--- config.mk ---
export PLATFORM = asap7
export DESIGN_NAME = wb_stage
export DESIGN_NICKNAME = d
export VERILOG_FILES = /design/src/rtl/wb_stage.sv
export SDC_FILE = /design/constraint.sdc
export NUM_CORES = 1
export LEC_CHECK = 0
export ABC_AREA = 1
export BUFFER_PORTS_ARGS = -buffer_cell BUFx2_ASAP7_75t_R
export CAP_MARGIN = 20
export CORE_MARGIN = 2
export CORE_UTILIZATION = 40
export CORNER = BC
export CTS_CLUSTER_DIAMETER = 25
export CTS_CLUSTER_SIZE = 30
export DETAILED_ROUTE_END_ITERATION = 10
export GPL_TIMING_DRIVEN = 1
export HOLD_SLACK_MARGIN = 8.0
export PLACE_DENSITY = 0.65
export SLEW_MARGIN = 20
export SYNTH_ARGS = -nofsm -noshare
export SYNTH_HDL_FRONTEND = slang
export SYNTH_SLANG_ARGS = --single-unit
--- constraint.sdc ---
# times in ps, capacitances in fF
create_clock -name clk -period 250 [get_ports clk]
set_input_delay 50 -clock clk [delete_from_list [all_inputs] [get_ports clk]]
set_output_delay 50 -clock clk [all_outputs]
set_load 10 [all_outputs]
--- src/rtl/wb_stage.sv ---
// MEM/WB stage register and register-file write-back.
// Optional decode bypass enabled by defining WB_BYPASS_EN.
module wb_stage #(
  parameter int DATA_W = 32,
  parameter int ADDR_W = 4
) (
  input  logic              clk,
  input  logic              rst,
  input  logic              freeze,
  input  logic              flush,
  input  logic              valid_in,
  input  logic              wb_enable_in,
  input  logic              mem_read_in,
  input  logic [ADDR_W-1:0] dest_in,
  input  logic [DATA_W-1:0] alu_result_in,
  input  logic [DATA_W-1:0] mem_data_in,
  output logic              writeBackEn,
  output logic [ADDR_W-1:0] Dest_wb,
  output logic [DATA_W-1:0] Result_wb,
  output logic              pc_write,
  output logic              pending_valid,
  output logic [ADDR_W-1:0] pending_dest,
  output logic [31:0]       retired,
  input  logic [ADDR_W-1:0] id_src1,
  input  logic [ADDR_W-1:0] id_src2,
  output logic              byp1_hit,
  output logic              byp2_hit,
  output logic [DATA_W-1:0] byp_value
);

  logic              valid_q;
  logic              wb_en_q;
  logic              mem_rd_q;
  logic [ADDR_W-1:0] dest_q;
  logic [DATA_W-1:0] alu_q;
  logic [DATA_W-1:0] mem_q;
  logic [31:0]       ret_q;

  logic              commit;
  logic              pc_tgt;

  always_ff @(posedge clk) begin
    if (!rst) begin
      valid_q  <= 1'b0;
      wb_en_q  <= 1'b0;
      mem_rd_q <= 1'b0;
      dest_q   <= '0;
      alu_q    <= '0;
      mem_q    <= '0;
    end else if (flush) begin
      valid_q  <= 1'b0;
    end else if (!freeze) begin
      valid_q  <= valid_in;
      wb_en_q  <= wb_enable_in;
      mem_rd_q <= mem_read_in;
      dest_q   <= dest_in;
      alu_q    <= alu_result_in;
      mem_q    <= mem_data_in;
    end
  end

  // An entry retires on the one unfrozen cycle it is presented.
  always_ff @(posedge clk) begin
    if (!rst)
      ret_q <= '0;
    else if (valid_q && !freeze)
      ret_q <= ret_q + 32'd1;
  end

  assign pc_tgt        = &dest_q;
  assign commit        = valid_q & wb_en_q & ~freeze;

  assign writeBackEn   = commit & ~pc_tgt;
  assign pc_write      = commit & pc_tgt;
  assign Dest_wb       = dest_q;
  assign Result_wb     = mem_rd_q ? mem_q : alu_q;
  assign pending_valid = valid_q & wb_en_q;
  assign pending_dest  = dest_q;
  assign retired       = ret_q;

`ifdef WB_BYPASS_EN
  assign byp1_hit  = writeBackEn & (id_src1 == Dest_wb);
  assign byp2_hit  = writeBackEn & (id_src2 == Dest_wb);
  assign byp_value = Result_wb;
`else
  logic unused_src;
  assign unused_src = ^{id_src1, id_src2};
  assign byp1_hit   = 1'b0;
  assign byp2_hit   = 1'b0;
  assign byp_value  = '0;
`endif

endmodule

* Word level (Yosys, flattened, before mapping)
Cells that the tools add are included.
Word-level totals: bits in registers 103, input bits 83, output and inout bits 109, word-level logic and storage cells 22
Cells by class: $add $sub $neg 1, muxes and demuxes 1, bitwise logic cells 8, reduce and logical (&&, ||, !) cells 5
Operators with widths (count):
- adder 32 x 1 -> 32 bit, second input constant | 1
- two-way mux 32 bit | 1
- AND 1 bit | 4
- inverter 1 bit | 4
- AND reduction 4 bit | 1
- AND reduction 2 bit | 1
- OR reduction 2 bit | 1
- logical AND 1 bit | 1
- zero test 1 bit | 1

* Longest topological paths before layout
Gate-level depths: netlist of run 1.
word-level depth 3, mapped depth 8

* Worst setup path after synthesis of run 1
No wires, ideal clock.
path type register to output, from reg dest_q[3] (netlist: Dest_wb[3]), to out pc_write, arrival time 145.7 ps, path slack 54.3 ps, stages on the path, launching flop included 4, path through DFFHQNx1 -> INVx1 -> AND4x1 -> AND3x1
On the way: cells in the longest elaborated chain, start to end 2
Ends and longest elaborated chain:
- start: declaration | line 34 | logic [ADDR_W-1:0] dest_q;
- start signal: assignment | line 56 | dest_q <= dest_in;
- AND reduction 4 bit | line 70 | assign pc_tgt = &dest_q;
- AND 1 bit | line 74 | assign pc_write = commit & pc_tgt;
- end: declaration | line 20 | output logic pc_write,
No other way between the ends.

* Worst setup path after layout of run 1
from reg mem_rd_q, to out Result_wb[10]
On the way: cells in the longest elaborated chain, start to end 1
Ends and longest elaborated chain:
- start: declaration | line 33 | logic mem_rd_q;
- start signal: assignment | line 55 | mem_rd_q <= mem_read_in;
- two-way mux 32 bit | line 76 | assign Result_wb = mem_rd_q ? mem_q : alu_q;
- end: declaration | line 19 | output logic [DATA_W-1:0] Result_wb,
No other way between the ends.

==> results of run 1 <==
-- sequential cells by signal (all words and copies together) (netlist names) --
signal    count
alu_q        32
mem_q        32
valid_q       1
mem_rd_q      1
wb_en_q       1
Dest_wb       4
retired      32
-- repair_timing --
action,CTS,global route
resized for setup,0,14
setup endpoints to repair,0,25
setup buffers,0,0
-- per-stage QoR --
step	hold WS [ps]	area (um2)	total power [W]	setup WS, ps
after floorplan	38.0	80.5	0.000922	54.3
after global placement	39.5	90.1	0.000965	41.7
after detailed placement	39.7	90.1	0.000966	40.7
after CTS	15.3	92.7	0.00135	2.71
after global routing	14.2	92.9	0.00138	0.363
final	17.4	92.9	0.00134	9.79
-- critical path, stage by stage, from the launching register on --
cell and delay, ps:
DFFHQNx2 47, BUFx4f 28, NOR2x1 15, AO21x1 17, BUFx2 25
-- metal layers --
| layer | track usage, % | wire length [um] | part of all wire, % |
|---|---|---|---|
| M7 | 0 | 0 | 0 |
| M6 | 0 | 0 | 0 |
| M5 | 3.35 | 139 | 8.1 |
| M4 | 4.72 | 247 | 14 |
| M3 | 11.4 | 711 | 41 |
| M2 | 12.5 | 618 | 36 |
-- area by class of cell --
class	instances	area (um2)
clock buffers	11	1.43
clock inverters	5	1.17
fillers	1092	99.6
inverters	119	5.23
multi-input cells	407	38.5
flip-flops and latches	103	30.0
well taps	102	2.97
tie cells	34	1.49
repair buffers	159	12.1
-- final timing paths --
| check | cells after the start | to | from |
|---|---|---|---|
| setup / recovery | 4 | Result_wb[10] | mem_rd_q |
| hold / removal | 2 | valid_q | valid_in |
| setup reg to reg | 7 | retired[19] | retired[0] |
| hold reg to reg | 1 | retired[17] | retired[17] |
-- report_power, final --
part           internal, W  switching [W]  total (W)
sequential        0.000646      0.0000130   0.000659
combinational    0.0000979       0.000186   0.000284
clock             0.000164       0.000237   0.000401
total             0.000908       0.000435    0.00134
-- kinds of logic after synthesis --
kind of cell / after synthesis / share of synthesized area [%]
AND/OR/NAND/NOR: 266 / 30.6
other: 1 / 0.0553
buffers and inverters: 191 / 13.4
flip-flops: 103 / 38.0
AO/OA/AOI/OAI: 141 / 18.0
-- cell usage in the layout (no fill, tap or decap), drive strengths merged --
master and count:
OR4 1, NOR2 127, CKINVDC 3, AOI21 12
AND2 42, AO21 77, BUF 170, INV 121
NAND3 4, OAI21 8, OR2 1, AND4 3
OA21 3, DFFHQN 103, AOI211 1, NAND2 72
AND3 14, NOR3 2, OA211 40, TIELO 34
==> flow_metrics.env, run 1 <==
export IMPL_finalSetupTns_ps=0
export IMPL_reg2reg_slack_ps=58
export IMPL_grt_util_all_layers_pct=6.43
export IMPL_portBuffers=149
export IMPL_slew_violations=0
export IMPL_std_cell_rows=51
export IMPL_die_h_um=18.1
export IMPL_cts_hold_buf=0
export IMPL_worstMarginPinSlew_ps=134
export IMPL_synth_top_area_share_pct=38.0
export IMPL_drt_iter0_markers=160
export IMPL_dp_hpwl_um=1370
export IMPL_seq_area_frac_synth_pct=38.0
export IMPL_path_class="reg2out"
export IMPL_hold_viol_final=0
export IMPL_utilization_pct=48.3
export IMPL_crit_fanout=25
export IMPL_grt_max_degree=63
export IMPL_clockBufferDepth=2
export IMPL_post_synth_num_cell_types=25
export IMPL_cts_root_buf="BUFx4"
export IMPL_syn_area_per_cell_um2=0.113
export IMPL_ys_top_cells_by_count="123 x NOR2x1, 118 x INVx1, 103 x DFFHQNx1, 77 x AO21x1, 70 x BUFx2"
export IMPL_start_util_pct=41.1
export IMPL_io_pins=192
export IMPL_synthTopCellsByArea="DFFHQNx1 38%, NOR2x1 14%, AO21x1 8.5%"
export IMPL_layout_nets=916
export IMPL_final_cells=940
export IMPL_core_um2=193
export IMPL_numCtsBuffers=9
export IMPL_cts_tree="built"
export IMPL_clk_pin_slew_ps=24
export IMPL_clkLatencyLatePin_ps=50
export IMPL_drc=0
export IMPL_gp_congestion=0.547
export IMPL_end_kind="output pin"
export IMPL_drive_gt1_share_pct=32.5
export IMPL_wl_per_cell_um=1.83
export IMPL_critical_path_arrival_ps=190
export IMPL_hp_class="in2reg"
export IMPL_required_ps=200
export IMPL_die_x_um=18.1
export IMPL_drt_total_wl_um=1720
export IMPL_synth_main_ff_cell="DFFHQNx1"
export IMPL_synth_seq_cells=103
export IMPL_yosys_area_top_type="DFFHQNx1"
export IMPL_min_period_ps=240
export IMPL_maxSlewHeadroom_pct=58.1
export IMPL_drtAntennaViolNets=0
export IMPL_clock_sinks=103
export IMPL_timing_max_cap_violations=0
export IMPL_grt_setup_unrepaired="no"
export IMPL_fin_crit_sh_pct=96.1
export IMPL_async_reset_ff_share_pct=0
export IMPL_leakage_nw=54.8
export IMPL_syn_cell_area_um2=79.1
export IMPL_yosys_warnings=1
export IMPL_drtPass1Iterations=4
export IMPL_critical_path_startpoint_type="flop"
export IMPL_yosysMostFrequentCell="NOR2x1"
export IMPL_cellPowerDensity_mw_per_mm2=14500
export IMPL_finalClockSkew_ps=3.70
export IMPL_dp_cells=924
export IMPL_grt_pass1_vias=5346
export IMPL_n_antenna_cell=0
export IMPL_setup_violations=0
export IMPL_syn2layout_area_growth_pct=17.5
export IMPL_dieArea_um2=326
export IMPL_ir_drop_mv=4.49
export IMPL_vias=5506
export IMPL_grt_overflow=0
export IMPL_cts_max_level=3
export IMPL_syn_inst=702
export IMPL_grt_pass1_wl_um=2680
export IMPL_status="complete, no violations"
export IMPL_viasPerCell=5.86
export IMPL_max_freq_ghz=4.16
(Power assumes the default switching activity.)
==> run 2: changes to the inputs <==
- RECOVER_POWER: unset -> 50
==> run 2 against run 1 <==
  * Sequential share of layout area rose by 0.071 points
  * First-iteration DRC count fell by 2.5%
  * Critical path depth did not move
  * Combinational power barely moved
  * Clock-buffer cell count did not move
  * Register-to-register slack barely moved
  * Clock power barely moved
  * Sequential power barely moved
  * Routed wire length barely moved
  * Critical path type unchanged
  * Largest cell class unchanged
  * Highest routed layer unchanged
==> flow_metrics.env, run 2 (synthesis gave the netlist of run 1 again) <==
export IMPL_cp_depth=4
export IMPL_core_um2=193
export IMPL_critical_path_arrival_ps=190
export IMPL_r2r_start="retired[0]"
export IMPL_fin_crit_sh_pct=96.1
export IMPL_hp_class="in2reg"
export IMPL_max_freq_ghz=4.16
export IMPL_critPathLaunch="mem_rd_q"
export IMPL_grt_pass1_vias=5346
export IMPL_io_pins=192
export IMPL_finalSetupTns_ps=0
export IMPL_cts_root_buf="BUFx4"
export IMPL_drive_gt1_share_pct=32.3
export IMPL_dieArea_um2=326
export IMPL_finish_instance_area_um2=92.7
export IMPL_wl_m2_um=616
export IMPL_path_class="reg2out"
export IMPL_path_buf_inv=2
export IMPL_drtPass1Iterations=4
export IMPL_syn2layout_area_growth_pct=17.3
export IMPL_die_x_um=18.1
export IMPL_wl_m4_um=248
export IMPL_die_h_um=18.1
export IMPL_setup_violations=0
export IMPL_required_ps=200
export IMPL_drtAntennaViolNets=0
export IMPL_std_cell_rows=51
export IMPL_end_kind="output pin"
export IMPL_dpl_cell_area_um2=90.1
export IMPL_final_cell_mix="144 x BUFx2, 123 x NOR2x1, 118 x INVx1"
export IMPL_cts_tree="built"
export IMPL_grt_setup_unrepaired="no"
export IMPL_critPathCapture="Result_wb[10]"
export IMPL_grt_pass1_wl_um=2680
export IMPL_crit_fanout=25
export IMPL_crit_family="buffers and inverters"
export IMPL_layout_nets=916
export IMPL_cts_max_level=3
export IMPL_grt_overflow=0
export IMPL_clk_pin_slew_ps=24
export IMPL_portBuffers=149
export IMPL_drc=0
export IMPL_grt_max_degree=63
export IMPL_wl_per_cell_um=1.83
export IMPL_gp_congestion=0.547
export IMPL_cellPowerDensity_mw_per_mm2=14500
export IMPL_drt_total_wl_um=1720
export IMPL_clockBufferDepth=2
export IMPL_r2r_end="retired[19]"
export IMPL_viasPerCell=5.86
export IMPL_drt_iter0_markers=156
export IMPL_crit_chain="BUFx4f -> NOR2x1 -> AO21x1 -> BUFx2"
export IMPL_maxSlewHeadroom_pct=49.4
export IMPL_r2r_cells=7
export IMPL_wl_m3_um=712
export IMPL_start_util_pct=41.1
export IMPL_worstMarginPinSlew_ps=162
export IMPL_numCtsBuffers=9
export IMPL_grt_util_all_layers_pct=6.43
export IMPL_critical_path_startpoint_type="flop"
export IMPL_slew_violations=0
export IMPL_ir_drop_mv=4.49
export IMPL_cts_hold_buf=0
export IMPL_hold_start="valid_in"
export IMPL_min_period_ps=240
export IMPL_status="complete, no violations"
export IMPL_crit_path_max_incr_delay_ps=47
export IMPL_hold_viol_final=0
export IMPL_dp_hpwl_um=1370
export IMPL_reg2reg_slack_ps=58
export IMPL_finalClockSkew_ps=3.75
export IMPL_leakage_nw=54.6
export IMPL_crit_slowest_cell="DFFHQNx2"
export IMPL_worst_hold_path_num_cells=2
export IMPL_n_antenna_cell=0
export IMPL_clock_sinks=103
export IMPL_post_cts_setup_buffers=0
export IMPL_vias=5510
export IMPL_clkLatencyLatePin_ps=50
export IMPL_final_common_cell="BUFx2"
export IMPL_timing_max_cap_violations=0
export IMPL_post_cts_resized=0
-- run 2: worst min-delay path by stage --
stage	slack (ps)	to
detailed placement	40	retired[17]
finish	17	valid_q
global route	14	valid_q
global placement	40	retired[17]
floorplan	38	retired[17]
CTS	15	valid_q
-- run 2: power by group --
part / total, W / switching, W / internal [W] / leakage [nW]
registers: 0.000659 / 0.0000129 / 0.000646 / 16.9
clock network: 0.000401 / 0.000237 / 0.000164 / 1.62
logic: 0.000283 / 0.000185 / 0.0000979 / 36.1
total: 0.00134 / 0.000435 / 0.000908 / 54.6
-- run 2: layout make-up --
class,count,area (um2)
fillers,1091,99.8
multi-input cells,407,38.4
flip-flops and latches,103,30.0
repair buffers,159,12.0
inverters,119,5.23
well taps,102,2.97
tie cells,34,1.49
clock buffers,11,1.43
clock inverters,5,1.17
-- run 2: through the flow --
| step | setup slack [ps] | hold slack (ps) | instances | util (%) | power [W] |
|---|---|---|---|---|---|
| 6_report | 9.82 | 17.3 | 940 | 48.2 | 0.00134 |
| 5_1_grt | 0.363 | 14.2 | 940 | 48.2 | 0.00138 |
| 4_1_cts | 2.71 | 15.3 | 940 | 48.1 | 0.00135 |
| 3_5_place_dp | 40.7 | 39.7 | 924 | 46.8 | 0.000966 |
| 3_3_place_gp | 41.7 | 39.5 | 924 | 46.8 | 0.000965 |
| 2_1_floorplan | 54.3 | 38.0 | 735 | - | 0.000922 |
-- run 2: metal layers --
metal | vias up | part of all wire (%) | GRT usage, %
M1 | 2355 | - | -
M2 | 2700 | 36 | 12.5
M3 | 326 | 41 | 11.4
M4 | 129 | 14 | 4.72
M5 | 0 | 8.1 | 3.35
M6 | 0 | 0 | 0
M7 | - | 0 | 0
==> run 3: changes to the inputs <==
- PLACE_DENSITY: 0.65 -> 0.66
==> run 3 against run 2 <==
  * Sequential share of layout area increased by 0.056 points
  * Largest power group unchanged
  * Critical path type unchanged
  * Clock power increased by 21%
  * Sequential power about the same
==> flow_metrics.env, run 3 (synthesis gave the netlist of run 1 again) <==
export IMPL_portBuffers=149
export IMPL_drive_gt1_share_pct=32.3
export IMPL_critPathLaunch="mem_rd_q"
export IMPL_clock_sinks=103
export IMPL_critPathCapture="Result_wb[21]"
export IMPL_timing_max_cap_violations=0
export IMPL_worstMarginPinSlew_ps=166
export IMPL_cts_hold_buf=0
export IMPL_grt_max_degree=66
export IMPL_drc=0
export IMPL_final_common_cell="BUFx2"
export IMPL_slew_violations=0
export IMPL_p_sw_share_pct=29.6
export IMPL_clkLatencyLatePin_ps=50
export IMPL_n_antenna_cell=0
export IMPL_wl_per_cell_um=1.79
export IMPL_grt_pass1_vias=5263
export IMPL_drtPass1Iterations=4
export IMPL_die_h_um=18.1
export IMPL_min_period_ps=241
export IMPL_vias=5525
export IMPL_intPower_w=0.00100
export IMPL_r2r_start="retired[0]"
export IMPL_utilization_pct=48.1
export IMPL_core_um2=193
export IMPL_m3_usage_pct=11.2
export IMPL_drt_total_wl_um=1690
export IMPL_layout_nets=917
export IMPL_hold_viol_final=0
export IMPL_nFillCells=1133
export IMPL_critical_path_startpoint_type="flop"
export IMPL_status="complete, no violations"
export IMPL_grt_pass1_wl_um=2620
export IMPL_viasPerCell=5.87
export IMPL_finalSetupTns_ps=0
export IMPL_critical_path_arrival_ps=191
export IMPL_hold_start="valid_in"
export IMPL_reg2reg_slack_ps=46
export IMPL_grt_util_all_layers_pct=6.27
export IMPL_use_m4_pct=4.18
export IMPL_grt_overflow=0
export IMPL_start_util_pct=41.1
export IMPL_r2r_cells=6
export IMPL_pwr_share_clk_pct=34.0
export IMPL_drt_iter0_markers=133
export IMPL_end_kind="output pin"
export IMPL_crit_fanout=38
export IMPL_syn2layout_area_growth_pct=17.1
export IMPL_cts_tree="built"
export IMPL_ir_drop_mv=5.47
export IMPL_numCtsBuffers=9
export IMPL_cts_root_buf="BUFx4"
export IMPL_leakage_nw=55.0
export IMPL_hp_class="in2reg"
export IMPL_combPwrFrac_pct=19.7
export IMPL_dp_hpwl_um=1360
export IMPL_required_ps=200
export IMPL_die_x_um=18.1
export IMPL_path_class="reg2out"
export IMPL_drtAntennaViolNets=0
export IMPL_cellPowerDensity_mw_per_mm2=15400
export IMPL_finalClockSkew_ps=3.67
export IMPL_grt_most_used_layer="M2"
export IMPL_clockBufferDepth=2
export IMPL_std_cell_rows=51
export IMPL_power_switching_w=0.000422
export IMPL_maxSlewHeadroom_pct=48.1
export IMPL_fin_crit_sh_pct=96.4
export IMPL_io_pins=192
export IMPL_r2r_end="retired[16]"
export IMPL_gp_congestion=0.546
export IMPL_clk_pin_slew_ps=23
export IMPL_cts_max_level=3
export IMPL_final_cell_mix="155 x BUFx2, 123 x NOR2x1, 118 x INVx1"
export IMPL_p_seq_share_pct=46.3
export IMPL_setup_violations=0
export IMPL_dieArea_um2=326
export IMPL_max_freq_ghz=4.15
export IMPL_grt_util_m2_pct=12.7
## run 3: changes by cell type in the layout (fill, tap and decap cells not counted), moves of 2 or more
| cell | before | now |
|---|---|---|
| BUFx24 | 1 | 3 |
| BUFx3 | 14 | 5 |
| CKINVDCx5p33 | 2 | 0 |
| BUFx2 | 144 | 155 |
## run 3: stage by stage
| step | area (um2) | std cells | setup slack, ps | power, W | hold slack, ps |
|---|---|---|---|---|---|
| 3_5_place_dp | 90.3 | 925 | 41.0 | 0.000966 | 41.4 |
| 2_1_floorplan | 80.5 | 735 | 54.3 | 0.000922 | 38.0 |
| 6_report | 92.6 | 941 | 8.96 | 0.00142 | 18.0 |
| 5_1_grt | 92.6 | 941 | -1.52 | 0.00146 | 14.5 |
| 4_1_cts | 92.9 | 941 | 5.58 | 0.00144 | 16.1 |
| 3_3_place_gp | 90.3 | 925 | 41.3 | 0.000966 | 40.9 |
## run 3: critical path: stages (launching register included)
cell	delay (ps)
DFFHQNx2	48
BUFx10	25
NOR2x1	14
AO21x1	17
BUFx2	25
## run 3: area by class of cell
cell class              instances  area [um2]  share of cell area, %
multi-input cells             407        38.4                   41.4
tie cells                      34        1.49                   1.61
repair buffers                160        11.9                   12.8
well taps                     102        2.97                   3.21
clock inverters                 3       0.292                  0.315
inverters                     119        5.23                   5.65
flip-flops and latches        103        30.0                   32.5
clock buffers                  13        2.30                   2.49
## run 3: worst min-delay path by stage
stage | cells past startpoint | slack, ps | end
floorplan | 1 | 38 | retired[17]
global placement | 1 | 41 | retired[17]
detailed placement | 1 | 41 | retired[17]
CTS | 2 | 16 | valid_q
global route | 2 | 14 | valid_q
finish | 2 | 18 | valid_q
## run 3: metal layers
layer  vias to the layer above  wire length (um)
M2                        2764               620
M6                           0                 0
M5                           2               128
M1                        2357                 -
M7                           -                 0
M4                         122               223
M3                         280               714
## run 3: power by group through the flow
stage / Sequential [W] / Combinational, W / Clock [W]
after global routing: 0.000661 / 0.000293 / 0.000511
final: 0.000659 / 0.000281 / 0.000484
after global placement: 0.000684 / 0.000282 / 0
after detailed placement: 0.000684 / 0.000283 / 0
after CTS: 0.000659 / 0.000283 / 0.000493
after floorplan: 0.000683 / 0.000239 / 0
## run 3: timing repair
action                     CTS  global route
setup endpoints to repair    0             7
resized for setup            0             3
setup buffers                0             0
